==> src/rtl/seq_game_ctrl.sv <==
// seq_game_ctrl: memory-sequence game controller (Simon-style).
// Grows a random color sequence by one symbol per round, replays it with
// external-timer pacing, then checks the player's presses against it.
// Optional feature: define SEQ_GAME_TIMEOUT_EN to make the INPUT state lose
// after TIMEOUT_PULSES timer expiries without a press.
module seq_game_ctrl #(
    parameter int unsigned COLOR_W        = 2,
    parameter int unsigned DEPTH          = 32,
    parameter int unsigned TIMEOUT_PULSES = 3,
    localparam int unsigned SCORE_W       = $clog2(DEPTH + 1)
) (
    input  logic               CLK,
    input  logic               RST,
    input  logic               START_GAME,
    input  logic [COLOR_W-1:0] IN,
    input  logic               IN_VALID,
    input  logic [COLOR_W-1:0] RAND,
    input  logic               TIMER_PULSE,
    output logic               TIMER_GO,
    output logic [COLOR_W-1:0] OUT,
    output logic               OUT_ENA,
    output logic               WIN,
    output logic               LOSE,
    output logic               HS,
    output logic [SCORE_W-1:0] SCORE,
    output logic [SCORE_W-1:0] HIGH_SCORE,
    output logic               BUSY
);

    localparam int unsigned        AW      = $clog2(DEPTH);
    localparam logic [SCORE_W-1:0] LEN_MAX = SCORE_W'(DEPTH);
    localparam logic [SCORE_W-1:0] ONE     = SCORE_W'(1);

    if (DEPTH < 2 || DEPTH > 256) begin : g_bad_depth
        $error("seq_game_ctrl: DEPTH must lie in 2..256");
    end
    if (TIMEOUT_PULSES < 1) begin : g_bad_timeout
        $error("seq_game_ctrl: TIMEOUT_PULSES must be at least 1");
    end
    if (COLOR_W < 1) begin : g_bad_color
        $error("seq_game_ctrl: COLOR_W must be at least 1");
    end

    typedef enum logic [2:0] {
        ST_IDLE,
        ST_ADD,
        ST_SHOW,
        ST_SHOW_WAIT,
        ST_INPUT,
        ST_END
    } state_t;

    state_t               r_state;
    logic [SCORE_W-1:0]   r_len;
    logic [SCORE_W-1:0]   r_i;
    logic [SCORE_W-1:0]   r_score;
    logic [SCORE_W-1:0]   r_high;
    logic [COLOR_W-1:0]   r_out;
    logic                 r_out_ena;
    logic                 r_timer_go;
    logic                 r_win;
    logic                 r_lose;
    logic                 r_hs;
    logic [COLOR_W-1:0]   r_stack [0:(1 << AW) - 1];

`ifdef SEQ_GAME_TIMEOUT_EN
    localparam int unsigned   TO_W    = $clog2(TIMEOUT_PULSES + 1);
    localparam logic [TO_W-1:0] TO_LAST = TO_W'(TIMEOUT_PULSES - 1);
    logic [TO_W-1:0]          r_to_cnt;
`endif

    logic                 w_stack_we;
    logic [COLOR_W-1:0]   w_rd_data;
    logic                 w_last;

    assign w_stack_we = (r_state == ST_ADD) && (r_len != LEN_MAX);
    assign w_rd_data  = r_stack[r_i[AW-1:0]];
    assign w_last     = (r_i == (r_len - ONE));

    // Sequence storage: one new symbol appended per round, never cleared.
    always_ff @(posedge CLK) begin
        if (w_stack_we) begin
            r_stack[r_len[AW-1:0]] <= RAND;
        end
    end

    // Game FSM with registered outputs; TIMER_GO and HS default low each cycle.
    always_ff @(posedge CLK or posedge RST) begin
        if (RST) begin
            r_state    <= ST_IDLE;
            r_len      <= '0;
            r_i        <= '0;
            r_score    <= '0;
            r_high     <= '0;
            r_out      <= '1;
            r_out_ena  <= 1'b0;
            r_timer_go <= 1'b0;
            r_win      <= 1'b0;
            r_lose     <= 1'b0;
            r_hs       <= 1'b0;
`ifdef SEQ_GAME_TIMEOUT_EN
            r_to_cnt   <= '0;
`endif
        end else begin
            r_timer_go <= 1'b0;
            r_hs       <= 1'b0;
            unique case (r_state)
                ST_IDLE: begin
                    if (START_GAME) begin
                        r_len   <= '0;
                        r_i     <= '0;
                        r_score <= '0;
                        r_win   <= 1'b0;
                        r_lose  <= 1'b0;
                        r_state <= ST_ADD;
                    end
                end
                ST_ADD: begin
                    if (r_len == LEN_MAX) begin
                        r_win   <= 1'b1;
                        r_state <= ST_END;
                    end else begin
                        r_len   <= r_len + ONE;
                        r_i     <= '0;
                        r_state <= ST_SHOW;
                    end
                end
                ST_SHOW: begin
                    r_out      <= w_rd_data;
                    r_out_ena  <= 1'b1;
                    r_timer_go <= 1'b1;
                    r_state    <= ST_SHOW_WAIT;
                end
                ST_SHOW_WAIT: begin
                    if (TIMER_PULSE) begin
                        r_out_ena <= 1'b0;
                        if (w_last) begin
                            r_i     <= '0;
                            r_state <= ST_INPUT;
`ifdef SEQ_GAME_TIMEOUT_EN
                            r_timer_go <= 1'b1;
                            r_to_cnt   <= '0;
`endif
                        end else begin
                            r_i     <= r_i + ONE;
                            r_state <= ST_SHOW;
                        end
                    end
                end
                ST_INPUT: begin
                    // A press always wins over a coincident timer expiry.
                    if (IN_VALID) begin
                        if (IN == w_rd_data) begin
                            if (w_last) begin
                                r_score <= r_len;
                                r_i     <= '0;
                                r_state <= ST_ADD;
                            end else begin
                                r_i <= r_i + ONE;
`ifdef SEQ_GAME_TIMEOUT_EN
                                r_timer_go <= 1'b1;
                                r_to_cnt   <= '0;
`endif
                            end
                        end else begin
                            r_lose  <= 1'b1;
                            r_state <= ST_END;
                        end
                    end
`ifdef SEQ_GAME_TIMEOUT_EN
                    else if (TIMER_PULSE) begin
                        if (r_to_cnt == TO_LAST) begin
                            r_lose  <= 1'b1;
                            r_state <= ST_END;
                        end else begin
                            r_to_cnt <= r_to_cnt + 1'b1;
                        end
                    end
`endif
                end
                ST_END: begin
                    if (r_score > r_high) begin
                        r_high <= r_score;
                        r_hs   <= 1'b1;
                    end
                    r_state <= ST_IDLE;
                end
                default: r_state <= ST_IDLE;
            endcase
        end
    end

    assign TIMER_GO   = r_timer_go;
    assign OUT        = r_out;
    assign OUT_ENA    = r_out_ena;
    assign WIN        = r_win;
    assign LOSE       = r_lose;
    assign HS         = r_hs;
    assign SCORE      = r_score;
    assign HIGH_SCORE = r_high;
    assign BUSY       = (r_state != ST_IDLE);

endmodule
==> config.mk <==
export PLATFORM = ihp-sg13g2
export DESIGN_NAME = seq_game_ctrl
export DESIGN_NICKNAME = d
export VERILOG_FILES = /design/src/rtl/seq_game_ctrl.sv
export SDC_FILE = /design/constraint.sdc
export NUM_CORES = 1
export LEC_CHECK = 0
export ABC_AREA = 1
export BUFFER_PORTS_ARGS = -buffer_cell sg13g2_buf_2
export CAP_MARGIN = 30
export CORE_MARGIN = 20
export CORE_UTILIZATION = 48
export CTS_BUF_LIST = sg13g2_buf_4 sg13g2_buf_8
export DETAILED_ROUTE_END_ITERATION = 7
export PLACE_DENSITY = 0.67
export SETUP_SLACK_MARGIN = 0.4
export SLEW_MARGIN = 25
export SYNTH_ARGS = -nofsm -noshare
export SYNTH_HDL_FRONTEND = slang
export SYNTH_SLANG_ARGS = --single-unit
export TNS_END_PERCENT = 1
==> constraint.sdc <==
create_clock -name CLK -period 1.6 [get_ports CLK]
set_input_delay 0.24 -clock CLK [delete_from_list [all_inputs] [get_ports CLK]]
set_output_delay 0.24 -clock CLK [all_outputs]
set_load 0.01 [all_outputs]
# Word-level counts from Yosys, hierarchy flattened
# Memories as Yosys holds them, arrays and structs flattened.
# Cells that the tools add are included.
[classes] addsub=3 n_lt_le_gt_ge=1 eq_ne=18 n_mux=34 n_reduce_logical=15
[op_table] operator="2-to-1 mux 6 bit" count=10
[op_table] operator="one-hot mux 6 bit (2 select lines)" count=2
[op_table] operator="one-hot mux 6 bit (4 select lines)" count=1
[op_table] operator="2-to-1 mux 3 bit" count=7
[op_table] operator="one-hot mux 3 bit (5 select lines)" count=1
[op_table] operator="!= test 2 bit, second input constant" count=7
[op_table] operator="adder 6 x 1 -> 6 bit, second input constant" count=2
[op_table] operator="2-to-1 mux 1 bit" count=10
[op_table] operator="AND reduction 4 bit" count=2
[op_table] operator="equality test 3 x 2 -> 1 bit, second input constant" count=2
[op_table] operator="equality test 3 bit, second input constant" count=2
[op_table] operator="equality test 6 bit" count=1
[op_table] operator="equality test 6 bit, second input constant" count=1
[op_table] operator="> comparator 6 bit" count=1
[op_table] operator="!= test 6 bit, second input constant" count=1
[op_table] operator="one-hot mux 1 bit (2 select lines)" count=3
[op_table] operator="AND reduction 3 bit" count=2
[op_table] operator="AND reduction 6 bit" count=1
[op_table] operator="nonzero test 2 bit" count=3
[op_table] operator="subtractor 6 x 1 -> 6 bit, second input constant" count=1
[op_table] operator="AND reduction 5 bit" count=1
[op_table] operator="AND reduction 2 bit" count=2
[op_table] operator="nonzero test 4 bit" count=1
[op_table] operator="equality test 3 x 1 -> 1 bit, second input constant" count=1
[op_table] operator="6 further kinds" count=6
[word_totals] regBits=34 ram_bits=64 input_bits=9 out_inout_bits=20 mem_count=1
[mem_list] name="r_stack" words=32 width=2 rd=1 rd_ports_with_merged_regs=0 wr=1 line="64" source="logic [COLOR_W-1:0] r_stack [0:(1 << AW) - 1];"

# Longest topological paths before layout
# Gate-level depths: netlist (run 1).
[depth] word_depth=6 depth_mapped=18

# Least setup slack after synthesis (run 1)
# OpenSTA, ideal clock, no wires.
[synth_path] kind="flip-flop to flip-flop" from="reg r_len[1]" to="reg r_score[0] (netlist: SCORE[0])" setup_time_ns=0.128 arrival_ns=1.324 required_ns=1.472 setup_slack_ns=0.148 path_stages_with_launch=13 n_path_buf=2 period_less_slack_ns=1.452 path_cell_list="dfrbpq_1 buf_8 nor2_2 nand3_1 nor2_2 xnor2_1 xnor2_1 nand3_1 and2_2 nor2_2 nand2_2 buf_8 o21ai_1"
[synth_between] elab_chain_cells=4
[synth_rtl] element="start, declared" line="54" source="logic [SCORE_W-1:0] r_len;"
[synth_rtl] element="start signal, assigned" line="123" source="r_len <= r_len + ONE;"
[synth_rtl] element="subtractor 6 x 1 -> 6 bit" line="78" source="assign w_last = (r_i == (r_len - ONE));"
[synth_rtl] element="equality test 6 bit" line="78"
[synth_rtl] element="!= test 2 bit (no line)"
[synth_rtl] element="AND reduction 5 bit (no line)"
[synth_rtl] element="end signal, assigned" line="155" source="r_score <= r_len;"
[synth_rtl] element="end, declared" line="56" source="logic [SCORE_W-1:0] r_score;"
# No other way between the ends.
# A chain may end at the register's enable or synchronous reset.

# Worst setup path in the final report (run 1)
[layout_path] from="reg r_len[1]" to="reg r_i[1]"
[layout_between] elab_chain_cells=6 elab_cells_between_ends=10
[layout_rtl] element="subtractor 6 x 1 -> 6 bit" line="78"
[layout_rtl] element="equality test 6 bit" line="78"
[layout_rtl] element="2-to-1 mux 6 bit" line="137, 154"
[layout_rtl] element="2-to-1 mux 6 bit" line="153" source="if (IN == w_rd_data) begin"
[layout_rtl] element="2-to-1 mux 6 bit" line="152" source="if (IN_VALID) begin"
[layout_rtl] element="one-hot mux 6 bit (4 select lines)" line="107" source="unique case (r_state)"
[layout_rtl] element="end signal, assigned" line="145" source="r_i <= r_i + ONE;"
[layout_rtl] element="end signal, assigned" line="159" source="r_i <= r_i + ONE;"
[layout_rtl] element="end, declared" line="55" source="logic [SCORE_W-1:0] r_i;"
# Parallel ways exist; a longest one is shown, timed or not. The select of a mux whose other input is x is not followed.

==> impl_metrics.csv, run 1 <==
group,metric,value,unit
sta,period_share,1.01,
floorplan,rows,36,
floorplan,top_level_ports,29,
worst_setup_path,arrival,1720,ps
synthesis,synth-main-ff-cell,"dfrbpq_1",
sta,fin_skew,6.25,ps
clock_network,cts.clk_slew.worst_paths,40,ps
drt,drt_iter0_drc,280,
sta,tightestPinTransition,450,ps
grt,track_usage,0.0795,
worst_setup_path,slowest_delay,190,ps
placement,gp_congestion,0.507,
status,violations,"fanout limit, setup timing",
pwr,power_leakage,538,nW
sta,fin_crit,1610,ps
min_path,hp-class,"in -> reg",
grt,grt_pass1_vias,4580,
drt,postRouteAntennaNets,0,
clock_network,cts_tree,"built",
drt,num_vias,4746,
pwr,p_per_area,693,mW/mm2
synthesis,synthCells,647,
clock_network,cts.htree.levels,4,
sta,drv_fanout,1,
worst_setup_path,crit_chain,"nor2_2 -> nand3_1 -> nor2_2 -> xnor2_1 -> xnor2_1 -> nand3_1 -> buf_1 -> o21ai_1 -> a21oi_1 -> nand4_1 -> nand2_2",
clock_network,clk_path_buf_depth,2,
drt,drc_errors,0,
worst_setup_path,cp_max_fo,6,
finish,area_growth,20.2,%
worst_setup_path,cp.required,1710,ps
synthesis,synth_cell_types,27,
drt,wl_per_cell,22.5,um
status,outcome,"finished with violations",
floorplan,die-width,180,um
worst_setup_path,critPathKind,"reg -> reg",
placement,io_buffers,28,
sta,fin_ws,-9.89,ps
sta,hold_violations,0,
grt,grt_pass1_wl,29.0,mm
sta,fmax,621,MHz
floorplan,dieArea,0.0323,mm2
synthesis,yosysWarnings,1,
sta,drv_slew,0,
drt,via_per_inst,5.78,
worst_setup_path,cpMaxStageDelayCell,"dfrbpq_2",
finish,fin_nets,818,
floorplan,initial_core_util,0.494,
clock_network,clock_latency,240,ps
finish,antenna_cells,0,
synthesis,synth_area,0.00936,mm2
pwr,peakVddDrop,35.8,mV
placement,hpwl,14.0,mm
placement,dpl.cell_count,782,
sta,setup_viol,1,
floorplan,core_area,0.0189,mm2
worst_setup_path,cp-start-kind,"register",
worst_setup_path,rrSetupSlack,-10,ps
grt,antenna_found_initial,0,
worst_setup_path,endpoint_kind,"register",
drt,firstDrtPassIters,4,
clock_network,cts.sink_count,98,
grt,gr-total-overflow,0,
clock_network,cts_made_buffers,17,
run,max_cap_violations,0,
synthesis,synth.ff_latch_count,98,
clock_network,clockRootBuffer,"buf_8",
floorplan,tap_cells,0,
grt,grt_max_degree,17,
finish,fin_cells,821,
sta,rsz0062_at_grt,"true",
finish,drive_above_1_share,0.160,
placement,place_ws,-100,ps
synthesis,ys_seq_area_frac,0.513,
floorplan,die_y,180,um
sta,max_slew_margin,0.821,
synthesis,avgSynthCellArea,14.5,um2
drt,finalWirelength,18.5,mm
## final timing paths
check | depth (start not counted) | end | start
max | 11 | r_i[1] | r_len[1]
min | 3 | r_state[0] | TIMER_PULSE
max reg2reg | 11 | r_i[1] | r_len[1]
min reg2reg | 2 | r_stack[25][0] | r_stack[25][0]
max in group asynchronous | 3 | OUT_ENA | RST
min in group asynchronous | 2 | WIN | RST
## cell families (layout without fill, tap and decap cells)
logic type / after synthesis / count (layout) / share of synthesized area
DFF: 98 / 98 / 0.513
xor gates and xnor gates: 12 / 12 / 0.0186
other: 1 / 64 / 0.000776
AOI/OAI and AO/OA: 122 / 122 / 0.120
and+or+nand+nor: 332 / 332 / 0.284
buffers and inverters: 82 / 193 / 0.0634
## synth_stat cells (2+ instances only)
master | count | share of area
nand3_1 | 51 | 0.049
nor2b_1 | 8 | 0.0078
buf_4 | 4 | 0.0062
nor3_2 | 2 | 0.0035
buf_1 | 13 | 0.010
buf_8 | 3 | 0.0076
nor2_2 | 4 | 0.0047
a21o_1 | 2 | 0.0027
nor3_1 | 15 | 0.015
nand2_1 | 184 | 0.14
buf_2 | 7 | 0.0068
nor2_1 | 34 | 0.026
nand2_2 | 3 | 0.0035
inv_1 | 51 | 0.030
a21oi_1 | 25 | 0.024
o21ai_1 | 92 | 0.089
dfrbpq_1 | 98 | 0.51
nand2b_1 | 23 | 0.022
xnor2_1 | 11 | 0.017
nand4_1 | 6 | 0.0070
a22oi_1 | 2 | 0.0023
inv_2 | 4 | 0.0031
## through the flow
| stage | utilization | hold slack (ps) | cell area, um2 | setup TNS (ps) | power [mW] |
|---|---|---|---|---|---|
| 2_1_floorplan | - | 266 | 9820 | 0 | 5.33 |
| 3_3_place_gp | 0.550 | 277 | 10400 | -273 | 6.00 |
| 3_5_place_dp | 0.550 | 279 | 10400 | -1030 | 6.05 |
| 4_1_cts | 0.586 | 223 | 11100 | 0 | 7.69 |
| 5_1_grt | 0.594 | 219 | 11200 | -1560 | 8.17 |
| 6_report | 0.594 | 243 | 11200 | -9.89 | 7.79 |
## power breakdown
part	internal (mW)	switching, mW
clock network	0.801	0.634
logic	1.01	1.41
registers	3.75	0.190
total	5.56	2.23
## flip-flops by register name (all words and copies together), names as in the netlist
signal and count:
HS 1, WIN 1, TIMER_GO 1, LOSE 1, HIGH_SCORE 6, SCORE 6, OUT_ENA 1, OUT 2
r_len 6, r_i 6, r_stack 64, r_state 3
## repair_timing
action / 4_1_cts / 5_1_grt
pin swaps: 13 / 19
gates resized for setup: 32 / 39
hold buffers: 0 / 0
setup endpoints to repair: 88 / 94
setup buffers: 6 / 2
gates cloned: 0 / 0
## final cells by class
type	count	area (um2)
fill	1058	7690
sequential	98	4820
multi-input combinational	466	4070
timing repair buffer	107	1090
tie	64	464
clock buffer	17	401
inverter	55	336
clock inverter	14	76.2
## layer usage
layer / vias to the layer above / routed length, um / GRT usage
Metal3: 124 / 7970 / 0.121
Metal2: 2165 / 9720 / 0.205
Metal5: - / 24 / 0
Metal4: 2 / 776 / 0.00142
Metal1: 2455 / - / -
## cell usage in the layout, fill, tap and decap left out
| master | instances |
|---|---|
| nand2_1 | 171 |
| o21ai_1 | 92 |
| dfrbpq_1 | 89 |
| tiehi | 64 |
| inv_1 | 57 |
| nand3_1 | 51 |
| buf_1 | 50 |
| buf_2 | 41 |
| buf_8 | 30 |
| nor2_1 | 27 |
| nand2b_1 | 23 |
| a21oi_1 | 22 |
| nand2_2 | 16 |
| nor3_1 | 12 |
| nor2_2 | 11 |
| xnor2_1 | 11 |
| dfrbpq_2 | 9 |
| inv_2 | 8 |
| nor2b_1 | 8 |
| nand4_1 | 6 |
| nor3_2 | 5 |
| inv_4 | 4 |
| a21oi_2 | 3 |
| buf_4 | 3 |
| a21o_1 | 2 |
| a22oi_1 | 2 |
| and2_2 | 1 |
| a221oi_1 | 1 |
| nand3b_1 | 1 |
| xor2_1 | 1 |
## critical path, delay by kind of cell (launching register included)
kind,cells,cell delay [ps]
XOR/XNOR,2,210
AO/OA/AOI/OAI,2,300
AND/OR/NAND/NOR,6,680
buffers and inverters,1,100
flip-flops,1,190
No activity file was read; power rests on OpenSTA's default activity.
==> run 2, diff against run 1 <==
--- a/config.mk
+++ b/config.mk
@@ -5,7 +5,7 @@
 export SDC_FILE = /design/constraint.sdc
 export NUM_CORES = 1
 export LEC_CHECK = 0
-export ABC_AREA = 1
+export ABC_AREA = 0
 export BUFFER_PORTS_ARGS = -buffer_cell sg13g2_buf_2
 export CAP_MARGIN = 30
 export CORE_MARGIN = 20
==> impl_metrics.csv, run 2 <==
group,metric,value,unit
status,outcome,"finished with violations",
status,violations,"fanout limit, setup timing",
drt,drt_iter0_drc,149,
floorplan,die_y,182,um
clock_network,cts.clk_slew.worst_paths,30,ps
drt,route.metal4.wl,552,um
drt,wl_metal2,9.43,mm
drt,postRouteAntennaNets,0,
placement,hpwl,13.8,mm
drt,via_per_inst,6.01,
drt,wl_metal3,8.16,mm
drt,drc_errors,0,
pwr,power_leakage,558,nW
finish,fin_area,0.0113,mm2
finish,finish.utilization,0.590,
synthesis,synth_cell_types,36,
worst_setup_path,arrival,1880,ps
finish,largest_reg_flops,64,
drt,num_vias,4093,
clock_network,clockRootBuffer,"buf_8",
drt,firstDrtPassIters,4,
grt,gr-total-overflow,0,
sta,drv_slew,0,
clock_network,cts_made_buffers,17,
clock_network,cts_tree,"built",
drt,wl_per_cell,26.6,um
clock_network,cts.sink_count,98,
sta,fin_skew,5.80,ps
sta,fin_ws,-165,ps
grt,grt_pass1_vias,4129,
clock_network,clk_path_buf_depth,2,
floorplan,rows,36,
synthesis,yosysWarnings,1,
floorplan,die-width,182,um
synthesis,avgSynthCellArea,18.8,um2
placement,gp_congestion,0.479,
sta,max_slew_margin,0.842,
floorplan,top_level_ports,29,
grt,grt_pass1_wl,28.0,mm
clock_network,cts.htree.levels,4,
floorplan,core_area,0.0192,mm2
finish,drive_above_1_share,0.182,
sta,drv_fanout,1,
pwr,peakVddDrop,19.5,mV
sta,fin_crit,1760,ps
finish,antenna_cells,0,
placement,place_ws,-243,ps
pwr,p_per_area,762,mW/mm2
finish,final_cell_mix,"dfrbpq_1 (88), mux2_1 (85), tiehi (64)",
sta,fmax,567,MHz
floorplan,tap_cells,0,
synthesis,netlist_top_cells_count,"dfrbpq_1 (98), mux2_1 (85), nor2_1 (47)",
placement,io_buffers,28,
floorplan,initial_core_util,0.501,
synthesis,synthCells,513,
synthesis,synth-main-ff-cell,"dfrbpq_1",
synthesis,ys_seq_area_frac,0.499,
worst_setup_path,cp-start-kind,"register",
sta,period_share,1.10,
clock_network,postCtsHoldBufs,0,
drt,finalWirelength,18.1,mm
finish,area_growth,17.6,%
synthesis,synth.ff_latch_count,98,
synthesis,synth_area,0.00963,mm2
placement,post_dp_cell_area,0.0105,mm2
pwr,power,8.63,mW
sta,setup_viol,14,
sta,tightestPinTransition,396,ps
grt,antenna_found_initial,0,
synthesis,yosys.area.top_type_share,0.499,
synthesis,yosysMostFrequentCell,"dfrbpq_1",
finish,final_common_cell,"dfrbpq_1",
synthesis,synth_area_leaders,"dfrbpq_1 (50%), mux2_1 (16%), nor2_1 (3.5%)",
run,max_cap_violations,0,
grt,track_usage,0.0743,
min_path,hp-class,"in -> reg",
sta,rsz0062_at_grt,"true",
worst_setup_path,cp_max_fo,7,
clock_network,clock_latency,240,ps
floorplan,dieArea,0.0330,mm2
grt,grt_max_degree,17,
sta,hold_violations,0,
sta,tns,-1890,ps
worst_setup_path,critPathKind,"reg -> reg",
finish,fin_nets,678,
synthesis,synth_largest_area_cell,"dfrbpq_1",
worst_setup_path,cp.required,1720,ps
worst_setup_path,endpoint_kind,"register",
## run 2: changes by cell type after synthesis, moves of 15 or more
| cell | delta |
|---|---|
| o21ai_1 | -65 |
| nand2b_1 | -15 |
| nand3_1 | -37 |
| inv_1 | -22 |
| nand2_1 | -141 |
| mux2_1 | +85 |
## run 2: area by class of cell
class                      instances  area [um2]
clock buffer                      17         401
clock inverter                    14        76.2
multi-input combinational        351        4340
tie                               64         464
inverter                          30         165
fill                            1004        7880
sequential                        98        4820
timing repair buffer             107        1060
## run 2: path summary, 6_finish.rpt
path	start	endpoint	slack, ps	depth (start not counted)
setup / recovery	r_i[0]	r_i[0]	-160	12
max in group asynchronous	RST	r_i[2]	930	3
min in group asynchronous	RST	LOSE	370	2
setup reg to reg	r_i[0]	r_i[0]	-160	12
hold / removal	TIMER_PULSE	r_state[0]	180	2
hold reg to reg	WIN	WIN	280	2
## run 2: layer usage
layer | global-route usage | part of all wire | up-vias
Metal1 | - | - | 2105
Metal2 | 0.186 | 0.52 | 1878
Metal3 | 0.118 | 0.45 | 110
Metal4 | 0.000405 | 0.030 | 0
Metal5 | 0 | 0 | -
## run 2: kinds of logic after synthesis
kind of cell,count (synthesis),synth area share
mux,92,0.188
flops,98,0.499
xor+xnor,9,0.0136
simple gates,184,0.166
buf+inv,63,0.0650
compound gates,66,0.0678
other cells,1,0.000754
## run 2: metrics by stage
stage	std cells	hold WS, ps
3_5_place_dp	643	275
6_report	681	176
2_1_floorplan	576	287
5_1_grt	681	171
4_1_cts	678	164
3_3_place_gp	643	274
## run 2: repair_timing
item                       in CTS  in global routing
gates resized for setup        45                 23
setup buffers                   4                  3
setup endpoints to repair      80                 80
gates cloned                    0                  0
pin swaps                      28                 33
## run 2: worst max-delay path, cell delays in order, from the launching register on
cell and delay (ps):
dfrbpq_2 220, buf_8 100, mux2_1 160, or2_1 120, and2_1 90, mux4_1 200, a22oi_1 120, xnor2_1 110
buf_1 80, o21ai_1 120, buf_2 140, a21oi_1 70, a21o_1 110
## run 2: power breakdown
part           total (mW)  internal [mW]  switching (mW)
combinational        2.63           1.33            1.30
sequential           4.54           4.22           0.313
clock                1.46          0.802           0.657
==> run 3, diff against run 2 <==
--- a/config.mk
+++ b/config.mk
@@ -13,7 +13,7 @@
 export CTS_BUF_LIST = sg13g2_buf_4 sg13g2_buf_8
 export DETAILED_ROUTE_END_ITERATION = 7
 export PLACE_DENSITY = 0.67
-export SETUP_SLACK_MARGIN = 0.4
+export SETUP_SLACK_MARGIN = 0.2
 export SLEW_MARGIN = 25
 export SYNTH_ARGS = -nofsm -noshare
 export SYNTH_HDL_FRONTEND = slang
==> impl_metrics.csv, run 3 (synthesis results as in run 2) <==
group,metric,value,unit
status,outcome,"finished with violations",
clock_network,clock_latency,230,ps
finish,fin_nets,678,
worst_setup_path,r2r-start,"r_i[0]",
clock_network,clockRootBuffer,"buf_8",
placement,hpwl,13.8,mm
run,max_cap_violations,0,
sta,fin_crit,1770,ps
worst_setup_path,crit_start,"r_i[0]",
min_path,holdCritStartpoint,"TIMER_PULSE",
finish,ff_latch_area,0.00481,mm2
sta,drv_fanout,1,
floorplan,core_area,0.0192,mm2
floorplan,dieArea,0.0330,mm2
floorplan,die_y,182,um
pwr,peakVddDrop,10.5,mV
clock_network,cts_tree,"built",
finish,multi_input_comb_area,0.00423,mm2
pwr,power,8.53,mW
sta,fin_skew,4.33,ps
finish,area_growth,16.0,%
grt,grt_pass1_vias,4130,
grt,track_usage,0.0739,
clock_network,cts.sink_count,98,
clock_network,cts.clk_slew.worst_paths,30,ps
grt,gr-total-overflow,0,
sta,tightestPinTransition,369,ps
sta,fmax,566,MHz
drt,wl_per_cell,26.4,um
pwr,p_per_area,763,mW/mm2
worst_setup_path,cp.required,1720,ps
drt,postRouteAntennaNets,0,
floorplan,tap_cells,0,
placement,gp_congestion,0.479,
floorplan,top_level_ports,29,
sta,fin_ws,-166,ps
worst_setup_path,cp_max_fo,7,
finish,drive_above_1_share,0.129,
sta,rsz0062_at_grt,"true",
placement,place_ws,-243,ps
drt,firstDrtPassIters,4,
finish,num-fill-cells,1018,
drt,num_vias,4042,
sta,drv_slew,0,
worst_setup_path,arrival,1880,ps
finish,final_cell_mix,"dfrbpq_1 (92), mux2_1 (85), tiehi (64)",
sta,hold_violations,0,
grt,antenna_found_initial,0,
sta,period_share,1.10,
grt,grt_pass1_wl,27.9,mm
worst_setup_path,critPathKind,"reg -> reg",
sta,max_slew_margin,0.853,
grt,grt_max_degree,17,
clock_network,cts_made_buffers,17,
clock_network,cts.htree.levels,4,
worst_setup_path,endpoint_kind,"register",
floorplan,die-width,182,um
finish,largest_reg_flops,64,
finish,final_common_cell,"dfrbpq_1",
finish,antenna_cells,0,
floorplan,rows,36,
status,violations,"fanout limit, setup timing",
worst_setup_path,cp-start-kind,"register",
floorplan,initial_core_util,0.501,
min_path,hp-class,"in -> reg",
drt,via_per_inst,5.94,
pwr,power_leakage,564,nW
drt,drc_errors,0,
clock_network,clk_path_buf_depth,2,
sta,setup_viol,14,
placement,io_buffers,28,
clock_network,postCtsHoldBufs,0,
drt,finalWirelength,18.0,mm
drt,drt_iter0_drc,153,
## run 3: cell count changes in the layout (fill, tap and decap cells not counted), moves of 2 or more
cell	change
and2_1	+3
buf_4	-2
nand2_2	-9
nor2_2	-15
dfrbpq_2	-4
dfrbpq_1	+4
nand2_1	+9
nor2_1	+15
and2_2	-3
buf_1	+3
buf_8	-2
## run 3: what timing repair did
item | in CTS | in global routing
setup endpoints to repair | 25 | 44
gates resized for setup | 8 | 18
pin swaps | 13 | 18
setup buffers | 4 | 3
## run 3: final timing paths
| kind | to | slack (ps) | cells past startpoint |
|---|---|---|---|
| min in group asynchronous | HIGH_SCORE[0] | 370 | 2 |
| max in group asynchronous | r_len[1] | 930 | 3 |
| worst max register to register | r_i[0] | -170 | 12 |
| worst max-delay path | r_i[0] | -170 | 12 |
| worst min-delay path | r_state[0] | 180 | 2 |
| worst min register to register | WIN | 280 | 2 |
## run 3: worst max-delay path: stages, from the launching register on
cell and delay [ps]:
dfrbpq_2 220, buf_8 100, mux2_1 160, or2_1 120
and2_1 90, mux4_1 200, a22oi_1 120, xnor2_1 110
buf_1 80, o21ai_1 120, buf_2 140, a21oi_1 70
a21o_1 110
## run 3: area by class of cell
type / instances / area share
Clock buffer: 17 / 0.0359
Sequential cell: 98 / 0.431
Tie cell: 64 / 0.0416
Clock inverter: 14 / 0.00682
Inverter: 30 / 0.0148
Multi-Input combinational cell: 351 / 0.379
Timing Repair Buffer: 107 / 0.0911
## run 3: report_power, final
part,internal (mW),total [mW],switching (mW)
combinational,1.29,2.55,1.26
clock,0.802,1.46,0.656
sequential,4.21,4.52,0.308
total,6.30,8.53,2.22
## run 3: per-layer routing
| metal | up-vias | track usage | routed length (um) |
|---|---|---|---|
| Metal4 | 0 | 0.000405 | 477 |
| Metal2 | 1838 | 0.184 | 9350 |
| Metal1 | 2107 | - | - |
| Metal5 | - | 0 | 0 |
| Metal3 | 97 | 0.119 | 8120 |
## run 3: through the flow
| step | hold WS (ps) | TNS [ps] | std cells | util | instance area (um2) |
|---|---|---|---|---|---|
| 2_1_floorplan | 287 | -391 | 576 | - | 10100 |
| 3_3_place_gp | 274 | -2200 | 643 | 0.547 | 10500 |
| 3_5_place_dp | 275 | -2950 | 643 | 0.547 | 10500 |
| 4_1_cts | 164 | -2040 | 678 | 0.578 | 11100 |
| 5_1_grt | 171 | -3810 | 681 | 0.582 | 11200 |
| 6_report | 179 | -1910 | 681 | 0.582 | 11200 |
